$ cat src/rtl/countdown_timer_bcd_if.sv
`default_nettype none
// ============================================================================
// Module   : countdown_timer_bcd_if
// Purpose  : Control/status bundle between the push-button front end, the
//            BCD countdown timer and the display drivers.
// Revision : 1.0 - initial release
// ----------------------------------------------------------------------------
// Signals (DIGITS = number of BCD digits):
//   start_pulse  master->slave  1         start/pause toggle (one cycle)
//   load         master->slave  1         preset load strobe
//   load_value   master->slave  4*DIGITS  packed BCD preset
//   count        slave->master  4*DIGITS  current packed BCD value
//   running      slave->master  1         timer is counting
//   expired      slave->master  1         expiry indication
//   led          slave->master  16        LED bank
// ============================================================================
interface countdown_timer_bcd_if #(
  parameter int DIGITS = 2
);
  logic                  start_pulse;
  logic                  load;
  logic [4*DIGITS-1:0]   load_value;
  logic [4*DIGITS-1:0]   count;
  logic                  running;
  logic                  expired;
  logic [15:0]           led;

  modport master (
    output start_pulse,
    output load,
    output load_value,
    input  count,
    input  running,
    input  expired,
    input  led
  );

  modport slave (
    input  start_pulse,
    input  load,
    input  load_value,
    output count,
    output running,
    output expired,
    output led
  );
endinterface
`default_nettype wire

$ cat src/rtl/countdown_timer_bcd.sv
`default_nettype none
// ============================================================================
// Module   : countdown_timer_bcd
// Purpose  : Single-clock BCD countdown timer with start/pause/resume and
//            runtime preset loading. An internal prescaler divides clk by
//            TICK_DIV to produce the count tick.
// Revision : 1.0 - initial release
// ----------------------------------------------------------------------------
// Ports:
//   clk    in   system clock
//   rst_p  in   asynchronous active-high reset
//   bus    slave modport of countdown_timer_bcd_if
//            start_pulse, load, load_value  (in)
//            count, running, expired, led   (out)
// Parameters:
//   DIGITS      number of BCD digits (1..8)
//   INIT_VALUE  packed BCD reset preset (every nibble <= 9)
//   TICK_DIV    clk cycles per count tick (>= 1)
// Build option:
//   AUTO_RELOAD_EN  when defined, reaching zero in RUN reloads the preset,
//                   stays in RUN and pulses expired for one cycle.
// ============================================================================
module countdown_timer_bcd #(
  parameter int                  DIGITS     = 2,
  parameter logic [4*DIGITS-1:0] INIT_VALUE = 8'h30,
  parameter int                  TICK_DIV   = 100
) (
  input  wire logic            clk,
  input  wire logic            rst_p,
  countdown_timer_bcd_if.slave bus
);

  localparam int               c_W        = 4 * DIGITS;
  localparam int               c_PW       = (TICK_DIV > 1) ? $clog2(TICK_DIV) : 1;
  localparam logic [c_PW-1:0]  c_TICK_MAX = c_PW'(TICK_DIV - 1);
  localparam logic [c_W-1:0]   c_ONE      = c_W'(1);

  typedef enum logic [1:0] {
    S_IDLE  = 2'd0,
    S_RUN   = 2'd1,
    S_PAUSE = 2'd2,
    S_DONE  = 2'd3
  } state_t;

  state_t            r_state;
  state_t            w_state_nxt;
  logic [c_W-1:0]    r_preset;
  logic [c_W-1:0]    w_preset_nxt;
  logic [c_W-1:0]    r_count;
  logic [c_W-1:0]    w_count_nxt;
  logic [c_PW-1:0]   r_presc;
  logic [c_PW-1:0]   w_presc_nxt;
  logic              r_running;
  logic              r_expired;
  logic [15:0]       r_led;
  logic              w_reload;

  logic              w_tick;
  logic              w_count_zero;
  logic              w_count_one;
  logic [c_W-1:0]    w_count_dec;
  logic [c_W-1:0]    w_load_sat;
  // w_borrow[i] = all digits below i are zero; the top bit therefore
  // doubles as the whole-count-is-zero flag.
  logic [DIGITS:0]   w_borrow;

  assign w_borrow[0]  = 1'b1;
  assign w_count_zero = w_borrow[DIGITS];
  assign w_count_one  = (r_count == c_ONE);
  assign w_tick       = (r_state == S_RUN) && (r_presc == c_TICK_MAX);

  // Per-digit BCD decrement with borrow chain, and load-value saturation.
  for (genvar gi = 0; gi < DIGITS; gi++) begin : g_digit
    logic [3:0] w_dig;
    logic [3:0] w_ld;

    assign w_dig = r_count[4*gi +: 4];
    assign w_ld  = bus.load_value[4*gi +: 4];

    assign w_count_dec[4*gi +: 4] = !w_borrow[gi]   ? w_dig :
                                    (w_dig == 4'd0) ? 4'd9  :
                                                      (w_dig - 4'd1);
    assign w_borrow[gi+1]         = w_borrow[gi] & (w_dig == 4'd0);
    assign w_load_sat[4*gi +: 4]  = (w_ld > 4'd9) ? 4'd9 : w_ld;
  end

  // --------------------------------------------------------------------------
  // State / datapath registers
  // --------------------------------------------------------------------------
  always_ff @(posedge clk or posedge rst_p) begin
    if (rst_p) begin
      r_state   <= S_IDLE;
      r_preset  <= INIT_VALUE;
      r_count   <= INIT_VALUE;
      r_presc   <= '0;
      r_running <= 1'b0;
      r_expired <= 1'b0;
      r_led     <= 16'h0000;
    end else begin
      r_state   <= w_state_nxt;
      r_preset  <= w_preset_nxt;
      r_count   <= w_count_nxt;
      r_presc   <= w_presc_nxt;
      // Status outputs follow the state being entered so they line up with
      // r_state on every edge.
      r_running <= (w_state_nxt == S_RUN);
`ifdef AUTO_RELOAD_EN
      r_expired <= (w_state_nxt == S_DONE) || w_reload;
      r_led     <= 16'h0000;
`else
      r_expired <= (w_state_nxt == S_DONE) || w_reload;
      r_led     <= (w_state_nxt == S_DONE) ? 16'hFFFF : 16'h0000;
`endif
    end
  end

  // --------------------------------------------------------------------------
  // Next-state / datapath logic
  // --------------------------------------------------------------------------
  always_comb begin
    w_state_nxt  = r_state;
    w_preset_nxt = r_preset;
    w_count_nxt  = r_count;
    w_reload     = 1'b0;

    // Prescaler runs only in RUN, is frozen in PAUSE, cleared elsewhere.
    case (r_state)
      S_RUN:   w_presc_nxt = w_tick ? '0 : (r_presc + c_PW'(1));
      S_PAUSE: w_presc_nxt = r_presc;
      default: w_presc_nxt = '0;
    endcase

    if (bus.load) begin
      w_preset_nxt = w_load_sat;
      w_count_nxt  = w_load_sat;
      w_presc_nxt  = '0;
      w_state_nxt  = S_IDLE;
    end else begin
      case (r_state)
        S_IDLE: begin
          if (bus.start_pulse) begin
            w_state_nxt = w_count_zero ? S_DONE : S_RUN;
          end
        end

        S_RUN: begin
          // The zero guard keeps the count from ever wrapping to all nines.
          if (w_tick && !w_count_zero) begin
            if (w_count_one) begin
`ifdef AUTO_RELOAD_EN
              w_count_nxt = r_preset;
              w_reload    = 1'b1;
`else
              w_count_nxt = '0;
              w_state_nxt = S_DONE;
`endif
            end else begin
              w_count_nxt = w_count_dec;
            end
          end
          // Expiry wins over a simultaneous pause request.
          if (bus.start_pulse && (w_state_nxt == S_RUN)) begin
            w_state_nxt = S_PAUSE;
          end
        end

        S_PAUSE: begin
          if (bus.start_pulse) begin
            w_state_nxt = S_RUN;
          end
        end

        S_DONE: begin
          if (bus.start_pulse) begin
            w_count_nxt = r_preset;
            w_state_nxt = S_IDLE;
          end
        end

        default: w_state_nxt = S_IDLE;
      endcase
    end
  end

  assign bus.count   = r_count;
  assign bus.running = r_running;
  assign bus.expired = r_expired;
  assign bus.led     = r_led;

endmodule
`default_nettype wire
$ cat src/flat_wrapper.sv
// flat-port wrapper written by rule: the top's interface ports become plain ports
module countdown_timer_bcd_flat 
#(
  parameter int                  DIGITS     = 2,
  parameter logic [4*DIGITS-1:0] INIT_VALUE = 8'h30,
  parameter int                  TICK_DIV   = 100
)
  (clk, rst_p, bus_start_pulse, bus_load, bus_load_value, bus_count, bus_running, bus_expired, bus_led);
  countdown_timer_bcd_if #(.DIGITS(DIGITS)) bus_i ();
  input  wire logic clk;
  input  wire logic rst_p;
  input wire logic [$bits(bus_i.start_pulse)-1:0] bus_start_pulse;
  input wire logic [$bits(bus_i.load)-1:0] bus_load;
  input wire logic [$bits(bus_i.load_value)-1:0] bus_load_value;
  output wire logic [$bits(bus_i.count)-1:0] bus_count;
  output wire logic [$bits(bus_i.running)-1:0] bus_running;
  output wire logic [$bits(bus_i.expired)-1:0] bus_expired;
  output wire logic [$bits(bus_i.led)-1:0] bus_led;
  assign bus_i.start_pulse = bus_start_pulse;
  assign bus_i.load = bus_load;
  assign bus_i.load_value = bus_load_value;
  assign bus_count = bus_i.count;
  assign bus_running = bus_i.running;
  assign bus_expired = bus_i.expired;
  assign bus_led = bus_i.led;
  countdown_timer_bcd #(.DIGITS(DIGITS), .INIT_VALUE(INIT_VALUE), .TICK_DIV(TICK_DIV)) u_core (.clk(clk), .rst_p(rst_p), .bus(bus_i));
endmodule
$ cat config.mk
export PLATFORM = asap7
export DESIGN_NAME = countdown_timer_bcd_flat
export DESIGN_NICKNAME = d
export VERILOG_FILES = /design/src/rtl/countdown_timer_bcd_if.sv /design/src/rtl/countdown_timer_bcd.sv /design/src/flat_wrapper.sv
export SDC_FILE = /design/constraint.sdc
export NUM_CORES = 1
export LEC_CHECK = 0
export BUFFER_PORTS_ARGS = -buffer_cell BUFx3_ASAP7_75t_R
export CAP_MARGIN = 25
export CORE_MARGIN = 1
export CORE_UTILIZATION = 50
export CORNER = TC
export CTS_CLUSTER_SIZE = 25
export DETAILED_ROUTE_END_ITERATION = 10
export GPL_TIMING_DRIVEN = 0
export PLACE_DENSITY = 0.77
export SLEW_MARGIN = 20
export SYNTH_ARGS = -nofsm -noshare
export SYNTH_HDL_FRONTEND = slang
export SYNTH_SLANG_ARGS = --single-unit
export TNS_END_PERCENT = 1
$ cat constraint.sdc
# times in ps, capacitances in fF
create_clock -name clk -period 250 [get_ports clk]
set_input_delay 12.5 -clock clk [delete_from_list [all_inputs] [get_ports clk]]
set_output_delay 12.5 -clock clk [all_outputs]
set_load 1 [all_outputs]
Yosys cells after proc, flatten, opt, wreduce, memory -nomap -nowiden

Cells that the tools add are included.

Bits in registers: 43
Bits of input ports: 12
Output and inout port bits: 26
Logic and storage cells: 61

Add/subtract/negate cells: 3
Magnitude comparators: 2
Equal/unequal tests: 12
Multiplexer cells: 25
Bitwise gates (word level): 1
Reduce and logical (&&, ||, !) cells: 10

Operator list:

| kind                                                  | number |
|---|---|
| two-way mux 8 bit                                     | 4 |
| two-way mux 2 bit                                     | 10 |
| two-way mux 4 bit                                     | 5 |
| two-way mux 16 bit                                    | 1 |
| case mux 8 bit (2 select lines)                       | 1 |
| two-way mux 7 bit                                     | 2 |
| case mux 7 bit (2 select lines)                       | 1 |
| equality test 8 x 1 -> 1 bit, second input constant   | 1 |
| greater-than comparator 4 bit, second input constant  | 2 |
| logical NOT 4 bit                                     | 2 |
| case mux 2 bit (4 select lines)                       | 1 |
| subtractor 4 x 1 -> 4 bit, second input constant      | 2 |
| adder 7 x 1 -> 7 bit, second input constant           | 1 |
| equality test 7 bit, second input constant            | 1 |
| equality test 2 x 1 -> 1 bit, second input constant   | 3 |
| equality test 2 bit, second input constant            | 3 |
| inequality test 3 bit, second input constant          | 2 |
| inequality test 4 x 3 -> 1 bit, second input constant | 1 |
| AND reduction 4 bit                                   | 1 |
| logical AND 1 bit                                     | 3 |
| AND reduction 3 bit                                   | 1 |
| nonzero test 3 bit                                    | 1 |
| logical NOT 2 bit                                     | 1 |
| inequality test 2 bit, second input constant          | 1 |
| 2 further kinds                                       | 2 |

Longest topological paths before layout

Gate-level depths: netlist (run 1).

Word-level depth: 14
Mapped depth: 7
Mapped depth without buffers: 5

Least setup slack after synthesis (run 1)

Ideal clock, no wire load.

Path type: register to register
Start: register u_core.r_count[5], in the netlist u_core.bus.count[5]
End: register u_core.r_count[4], in the netlist u_core.bus.count[4]
Library setup time: 18.8 ps
Data arrival time: 242.6 ps
Data required time: 231.2 ps
Path slack: -11.4 ps
Cell stages (with the launch flop): 6
Buffers on the path: 0
Period minus slack after synthesis: 261.4 ps
Cell sequence: DFFASRHQNx1 > AND4x2 > AND5x2 > OR4x2 > NAND2x2 > OA21x2

Cells in the longest elaborated chain, start to end: 7
Elaborated cells on any way between the ends: 14
Those cells by class: eq/ne: 3; mux: 6; bitwise: 1; reduce/logical: 4

Ends and longest elaborated chain:

| element                         | line                                                 | RTL |
|---|---|---|
| start, declared                 | countdown_timer_bcd.sv:49                            | `logic [c_W-1:0] r_count;` |
| start signal, assigned          | countdown_timer_bcd.sv:102                           | `r_count <= w_count_nxt;` |
| logical NOT 4 bit               | countdown_timer_bcd.sv:81, countdown_timer_bcd.sv:83 |  |
| two-way mux 4 bit               | countdown_timer_bcd.sv:81                            | `(w_dig == 4'd0) ? 4'd9 :` |
| two-way mux 4 bit               | countdown_timer_bcd.sv:80                            | `assign w_count_dec[4*gi +: 4] = !w_borrow[gi] ? w_dig :` |
| two-way mux 8 bit               | countdown_timer_bcd.sv:149                           | `if (w_count_one) begin` |
| two-way mux 8 bit               | countdown_timer_bcd.sv:148                           | `if (w_tick && !w_count_zero) begin` |
| case mux 8 bit (2 select lines) | countdown_timer_bcd.sv:139                           | `case (r_state)` |
| two-way mux 8 bit               | countdown_timer_bcd.sv:133                           | `if (bus.load) begin` |

Parallel ways exist; a longest one is shown, timed or not. The select of a mux whose other input is x is not followed.
A chain may end at the register's enable or synchronous reset.

Worst setup path after layout (run 1)

Start: register u_core.r_state[0]
End: register u_core.r_count[3], in the netlist u_core.bus.count[3]

Cells in the longest elaborated chain, start to end: 5
Elaborated cells on any way between the ends: 10
Those cells by class: eq/ne: 4; mux: 2; reduce/logical: 4

Ends and longest elaborated chain:

| element                         | line                                                  | RTL |
|---|---|---|
| start, declared                 | countdown_timer_bcd.sv:45                             | `state_t r_state;` |
| start signal, assigned          | countdown_timer_bcd.sv:100                            | `r_state <= w_state_nxt;` |
| equality test 2 x 1 -> 1 bit    | countdown_timer_bcd.sv:70, countdown_timer_bcd.sv:139 |  |
| logical AND 1 bit               | countdown_timer_bcd.sv:70                             | `assign w_tick = (r_state == S_RUN) && (r_presc == c_TICK_MAX);` |
| logical AND 1 bit               | countdown_timer_bcd.sv:148                            |  |
| inequality test 3 bit (no line) | -                                                     |  |
| AND reduction 3 bit (no line)   | -                                                     |  |

Parallel ways exist; a longest one is shown, timed or not.

==> results of run 1 <==
## synth_stat cells (2+ instances only)
cell and number:
AND2x2 3, AND3x1 10, AND3x2 2, AND4x1 4, AND5x2 2, AO21x1 11
AO22x1 2, AO32x1 4, AOI21x1 4, BUFx2 19, BUFx6f 2, DFFASRHQNx1 27
INVx1 27, INVx2 3, NAND2x1 9, NOR2x1 7, OA211x2 6, OA21x2 12
OAI21x1 8, OR2x2 4, OR3x1 8, OR4x1 4, XOR2x2 4
## worst max path at each step
stage	start	to	depth (start not counted)
4_1_cts	u_core.r_state[0]	u_core.bus.count[3]	6
3_3_place_gp	u_core.bus.count[5]	u_core.bus.count[4]	5
6_report	u_core.r_state[0]	u_core.bus.count[3]	6
2_1_floorplan	u_core.bus.count[5]	u_core.bus.count[4]	5
5_1_grt	u_core.bus.count[7]	u_core.bus.count[4]	5
3_5_place_dp	u_core.bus.count[5]	u_core.bus.count[4]	5
## worst reg2reg max path: cells and delay by family, from the launching register on
family / cells / stage delay (ps)
DFF: 1 / 68
AOI/OAI and AO/OA: 2 / 54
buffers and inverters: 2 / 40
and+or+nand+nor: 2 / 76
## power groups by stage
| stage | clock network, mW | registers (mW) | logic, mW |
|---|---|---|---|
| floorplan | 0 | 0.124 | 0.0750 |
| global route | 0.0575 | 0.118 | 0.131 |
| finish | 0.0531 | 0.117 | 0.126 |
| detailed placement | 0 | 0.127 | 0.0998 |
| global placement | 0 | 0.126 | 0.0992 |
| CTS | 0.0543 | 0.117 | 0.122 |
## routing by layer
| metal | vias up | GRT usage, % |
|---|---|---|
| M7 | - | 0 |
| M6 | 0 | 0 |
| M5 | 0 | 2.35 |
| M4 | 19 | 1.92 |
| M3 | 122 | 14.5 |
| M2 | 1128 | 17.9 |
| M1 | 807 | - |
## layout make-up
cell class                      count  area, um^2
Clock buffer                        4       0.292
Sequential cell                    27        10.2
Inverter                           30        1.39
Tie cell                           27        1.18
Buffer                             21        1.68
Tap cell                           52        1.52
Timing Repair Buffer               64        5.53
Fill cell                         276        15.3
Multi-Input combinational cell    114        12.6
## state kept, by name (all words and copies together), names as in the netlist
signal / flops
u_core.bus.count: 8
u_core.bus.running: 1
u_core.bus.led: 1
u_core.r_preset: 8
u_core.r_presc: 7
u_core.r_state: 2
## cells by family after synthesis
kind of cell,Yosys count,share of synthesized area (%)
and+or+nand+nor,58,22.9
xor gates and xnor gates,5,3.14
AOI/OAI and AO/OA,50,21.5
buffers and inverters,52,12.2
DFF,27,40.1
other,1,0.171
## what timing repair did
action                                 4_1_cts  5_1_grt
pin swaps                                    3        2
setup buffers                               12        0
cloned                                       1        0
gates resized for setup                      2        4
setup endpoints to repair                   11        7
endpoints found under the hold margin       12        9
hold buffers                                11        2
==> metrics.md, run 1 <==
| Metric | Value |
|---|---|
| Site row count | `26` |
| Status | `complete, no violations` |
| Clk slew on worst S/H paths | `45 ps` |
| Hold Crit Endpoint | `u_core.r_preset[1]` |
| Commonest cells after routing, fill and taps aside | `BUFx3, BUFx2, INVx1, DFFASRHQNx1, TIEHIx1` |
| Reg2reg start | `u_core.r_state[0]` |
| Clock power share | `18.0%` |
| Die Width | `9.15 um` |
| Largest cells by area after synthesis | `DFFASRHQNx1, BUFx2, OA21x2` |
| Final wirelength | `515 um` |
| Seq cells post-synth | `27` |
| Max-Slew Margin vs Limit | `70.5%` |
| Worst ir drop on vdd | `2650 uV` |
| Mapped Cells | `193` |
| Die area | `83.7 um^2` |
| Crit Path Class | `reg -> reg` |
| Num ports | `38` |
| CP arrival | `287 ps` |
| Initial DRC Count | `18` |
| Fin. Hold Viols | `0` |
| Antenna viol nets, final | `0` |
| CTS Buf Count | `3` |
| Residual DRC count | `0` |
| Max_cap viols | `0` |
| Cell count after placement | `308` |
| Slew @ Worst Pin | `94.3 ps` |
| Min-Delay Path Depth | `5` |
| Setup tns final | `0 ps` |
| Crit Path Max Fanout | `8` |
| R2R cell count | `6` |
| Sequential cell area fraction in the yosys report | `40.1%` |
| PortBufs | `37` |
| GRT Total Usage | `7.51%` |
| Wire length per cell | `1.52 um` |
| Hold_sp | `bus_load_value[1]` |
| Average size of a mapped cell | `0.132 um^2` |
| Switching power | `0.106 mW` |
| Placer Congestion | `0.505` |
| Leading area contributor after synthesis | `DFFASRHQNx1` |
| DP Worst Slack | `-16.8 ps` |
| Clk_skew | `5.79 ps` |
| Area delta synth->final | `34.7%` |
| Max Clk Rate | `4010 MHz` |
| M4 Wirelength | `51 um` |
| DP Area | `31.4 um^2` |
| Layout cell share with drive strength beyond 1 | `47.0%` |
| Critical path cell sequence | `BUFx6f > INVx4 > AND5x2 > AO31x2 > AND3x1 > AO21x2` |
| Antenna Cells | `0` |
| Clock Path Buffers | `2` |
| Final setup fails | `0` |
| Max H-tree Level | `1` |
| Vias in the first global route | `1798` |
| Lkg Pwr | `27.9 nW` |
| Crit. End Element | `register` |
| DRT M2 WL | `204 um` |
| RR Endpoint | `u_core.bus.count[3]` |
| Initial Util | `51.4%` |
| # clock sinks | `27` |
| Commonest non-fill, non-tap cell in the layout | `BUFx3` |
| Highest-delay cell along the critical path | `DFFASRHQNx1` |
| Crit share post-route | `99.8%` |
| Vias per cell | `6.12` |
| M3 WL | `242 um` |
| Top_reg_cell synth | `DFFASRHQNx1` |
| Post-synth cell types | `34` |
| Vias after detailed routing | `2076` |
| Post-DP HPWL | `360 um` |
| Delay-heaviest family, CP | `simple AND/OR/NAND/NOR gates` |
| CP required | `287 ps` |
| Final instance area | `34.4 um^2` |
| Hold WS | `3.27 ps` |
| Largest net degree at the start of global routing | `28` |
| Mapped Area | `25.5 um^2` |
| CP max stage delay | `68 ps` |
| Yosys warns | `1` |
| Post-Route Utilization | `69.3%` |
| Reg2reg setup slack | `0.4 ps` |
| Clock Latency Late Sink | `51 ps` |
| Die Ht | `9.15 um` |
| Slew Limit Fails | `0` |
| Total core area | `49.7 um^2` |
| CP Buf/Inv Count | `2` |
| Grt ovf | `0` |
| Unrepaired setup endpoints after global routing | `yes` |
| TritonCTS clock tree | `built` |
| Top layer in use | `M5` |
| Flop pwr share | `39.6%` |
| Worst setup SP type | `register` |
| Cell Int Power | `0.190 mW` |
| Period minus WS final | `250 ps` |
| First-pass DRT Iterations | `2` |
| Pwr per Cell Area | `8600 nW/um^2` |
| Combinational power share | `42.4%` |
| Post-route insts no fill | `339` |
| Switching part of the total | `35.8%` |
| Async SR Flop Fraction | `100%` |
| Root Buffer | `BUFx2` |
| Fin worst setup slack | `0.381 ps` |
| Power, Total | `0.296 mW` |
| Nets | `300` |
| Synth top area share | `40.1%` |
| Type of the worst min-delay path | `in -> reg` |
| First-pass GRT wire length | `836 um` |
No activity file was read; power rests on OpenSTA's default activity.
==> run 2: changes to the inputs <==
==> constraint.sdc (replaced) <==
# times in ps, capacitances in fF
create_clock -name clk -period 250 [get_ports clk]
set_input_delay 50 -clock clk [delete_from_list [all_inputs] [get_ports clk]]
set_output_delay 50 -clock clk [all_outputs]
set_load 1 [all_outputs]
==> run 2 against run 1 <==
Net effect:
- the flow now finishes with violations (setup timing)
- die area unchanged
- clock skew about the same
- non-clock buffer count decreased by 20
- critical endpoint is now u_core.bus.count[4]
- critical path type unchanged
- power decreased by 3.9%
- wire length decreased by 7.8%
- global-route usage decreased by 0.51 points
- via count decreased by 6.7%
- clock power about the same
==> metrics.md, run 2 (synthesis results as in run 1) <==
| Metric | Value |
|---|---|
| Status | `complete, but fails checks` |
| Violated checks | `setup timing` |
| Die area | `83.7 um^2` |
| Post-DP HPWL | `360 um` |
| Clock Path Buffers | `2` |
| Crit. End Element | `register` |
| Fin. Hold Viols | `0` |
| Placer Congestion | `0.505` |
| Period minus WS final | `261 ps` |
| RR Endpoint | `u_core.bus.count[4]` |
| DRT M2 WL | `198 um` |
| Clock Latency Late Sink | `51 ps` |
| Largest net degree at the start of global routing | `28` |
| Flop pwr share | `42.6%` |
| Unrepaired setup endpoints after global routing | `yes` |
| Nets | `279` |
| Combinational power share | `38.7%` |
| CTS Buf Count | `3` |
| Worst setup SP type | `register` |
| Setup tns final | `-53.6 ps` |
| M3 WL | `216 um` |
| Initial Util | `51.4%` |
| Switching power | `0.102 mW` |
| FILL cells | `287` |
| Worst ir drop on vdd | `2540 uV` |
| Cell Int Power | `0.182 mW` |
| Vias per cell | `6.09` |
| Clk slew on worst S/H paths | `45 ps` |
| CP Buf/Inv Count | `0` |
| Critical path cell sequence | `AND4x2 > AND5x2 > OR4x2 > NAND2x2 > OA21x2` |
| Delay-heaviest family, CP | `simple AND/OR/NAND/NOR gates` |
| Vias in the first global route | `1667` |
| Area delta synth->final | `27.7%` |
| Final setup fails | `10` |
| Pwr per Cell Area | `8710 nW/um^2` |
| Num ports | `38` |
| Crit share post-route | `104%` |
| TritonCTS clock tree | `built` |
| Clk_skew | `5.76 ps` |
| Post-CTS Hold Fix Bufs | `0` |
| CP max stage delay | `83 ps` |
| Switching part of the total | `36.0%` |
| R2R cell count | `5` |
| Die Width | `9.15 um` |
| Root Buffer | `BUFx2` |
| Reg2reg setup slack | `-11 ps` |
| Lkg Pwr | `26.0 nW` |
| CP required | `291 ps` |
| Layout cell share with drive strength beyond 1 | `43.2%` |
| Clock power share | `18.7%` |
| PortBufs | `37` |
| Grt ovf | `0` |
| Crit Path Class | `reg -> reg` |
| Antenna Cells | `0` |
| Post-Route Utilization | `65.7%` |
| Max Clk Rate | `3830 MHz` |
| Reg2reg start | `u_core.bus.count[4]` |
| Type of the worst min-delay path | `in -> async` |
| Total core area | `49.7 um^2` |
| Site row count | `26` |
| Highest-delay cell along the critical path | `DFFASRHQNx1` |
| Commonest cells after routing, fill and taps aside | `BUFx3, DFFASRHQNx1, TIEHIx1, INVx1, BUFx2` |
| Wire length per cell | `1.49 um` |
| Residual DRC count | `0` |
| Slew Limit Fails | `0` |
| CP arrival | `302 ps` |
| Initial DRC Count | `42` |
| Die Ht | `9.15 um` |
| Final wirelength | `475 um` |
| Hold WS | `8.35 ps` |
| Fin worst setup slack | `-11.1 ps` |
| Max H-tree Level | `1` |
| Max-Slew Margin vs Limit | `71.9%` |
| First-pass GRT wire length | `779 um` |
| # clock sinks | `27` |
| Max_cap viols | `0` |
| Slew @ Worst Pin | `89.8 ps` |
| M4 Wirelength | `44 um` |
| GRT Total Usage | `7.00%` |
| Vias after detailed routing | `1937` |
| Antenna viol nets, final | `0` |
| First-pass DRT Iterations | `3` |
| Crit Path Max Fanout | `5` |
| Commonest non-fill, non-tap cell in the layout | `BUFx3` |
run 2: routing by layer:
layer / GRT usage, % / part of all wire [%] / vias up
M1: - / - / 762
M2: 17.2 / 42 / 1056
M7: 0 / 0 / -
M6: 0 / 0 / 0
M3: 13.0 / 45 / 105
M4: 1.72 / 9.3 / 14
M5: 2.25 / 3.2 / 0
run 2: per-stage QoR:
| stage | cell area, um^2 | total power [mW] | setup WS [ps] | instances |
|---|---|---|---|---|
| after floorplan | 26.7 | 0.199 | -3.10 | 219 |
| after global placement | 31.4 | 0.225 | -15.4 | 308 |
| after detailed placement | 31.4 | 0.226 | -16.8 | 308 |
| after CTS | 32.0 | 0.281 | -15.9 | 313 |
| after global routing | 32.6 | 0.295 | -14.9 | 318 |
| final | 32.6 | 0.284 | -11.1 | 318 |
run 2: worst max path at each step:
stage	startpoint	endpoint	slack, ps	depth (start not counted)
final	u_core.bus.count[4]	u_core.bus.count[4]	-11	5
after global routing	u_core.bus.count[4]	u_core.r_state[1]	-15	5
after CTS	u_core.bus.count[4]	u_core.bus.count[4]	-16	5
after detailed placement	u_core.bus.count[5]	u_core.bus.count[4]	-17	5
after global placement	u_core.bus.count[5]	u_core.bus.count[4]	-15	5
after floorplan	u_core.bus.count[5]	u_core.bus.count[4]	-3	5
run 2: power groups by stage:
stage / sequential [mW] / combinational, mW / clock [mW]
floorplan: 0.124 / 0.0750 / 0
global placement: 0.126 / 0.0992 / 0
detailed placement: 0.127 / 0.0998 / 0
CTS: 0.121 / 0.105 / 0.0543
global route: 0.122 / 0.115 / 0.0574
finish: 0.121 / 0.110 / 0.0531
run 2: area by class of cell:
type / count / area (um^2) / share of cell area (%)
buffer: 22 / 1.82 / 5.59
clock buffer: 4 / 0.292 / 0.894
inverter: 30 / 1.41 / 4.34
multi-input combinational: 113 / 12.3 / 37.6
sequential: 27 / 10.2 / 31.4
tap: 52 / 1.52 / 4.65
tie: 27 / 1.18 / 3.62
timing repair buffer: 43 / 3.88 / 11.9
run 2: timing repair:
| item | in CTS | in global routing |
|---|---|---|
| setup endpoints to repair | 27 | 27 |
| gates resized for setup | 8 | 1 |
| setup buffers | 1 | 3 |
| pin swaps | 6 | 2 |
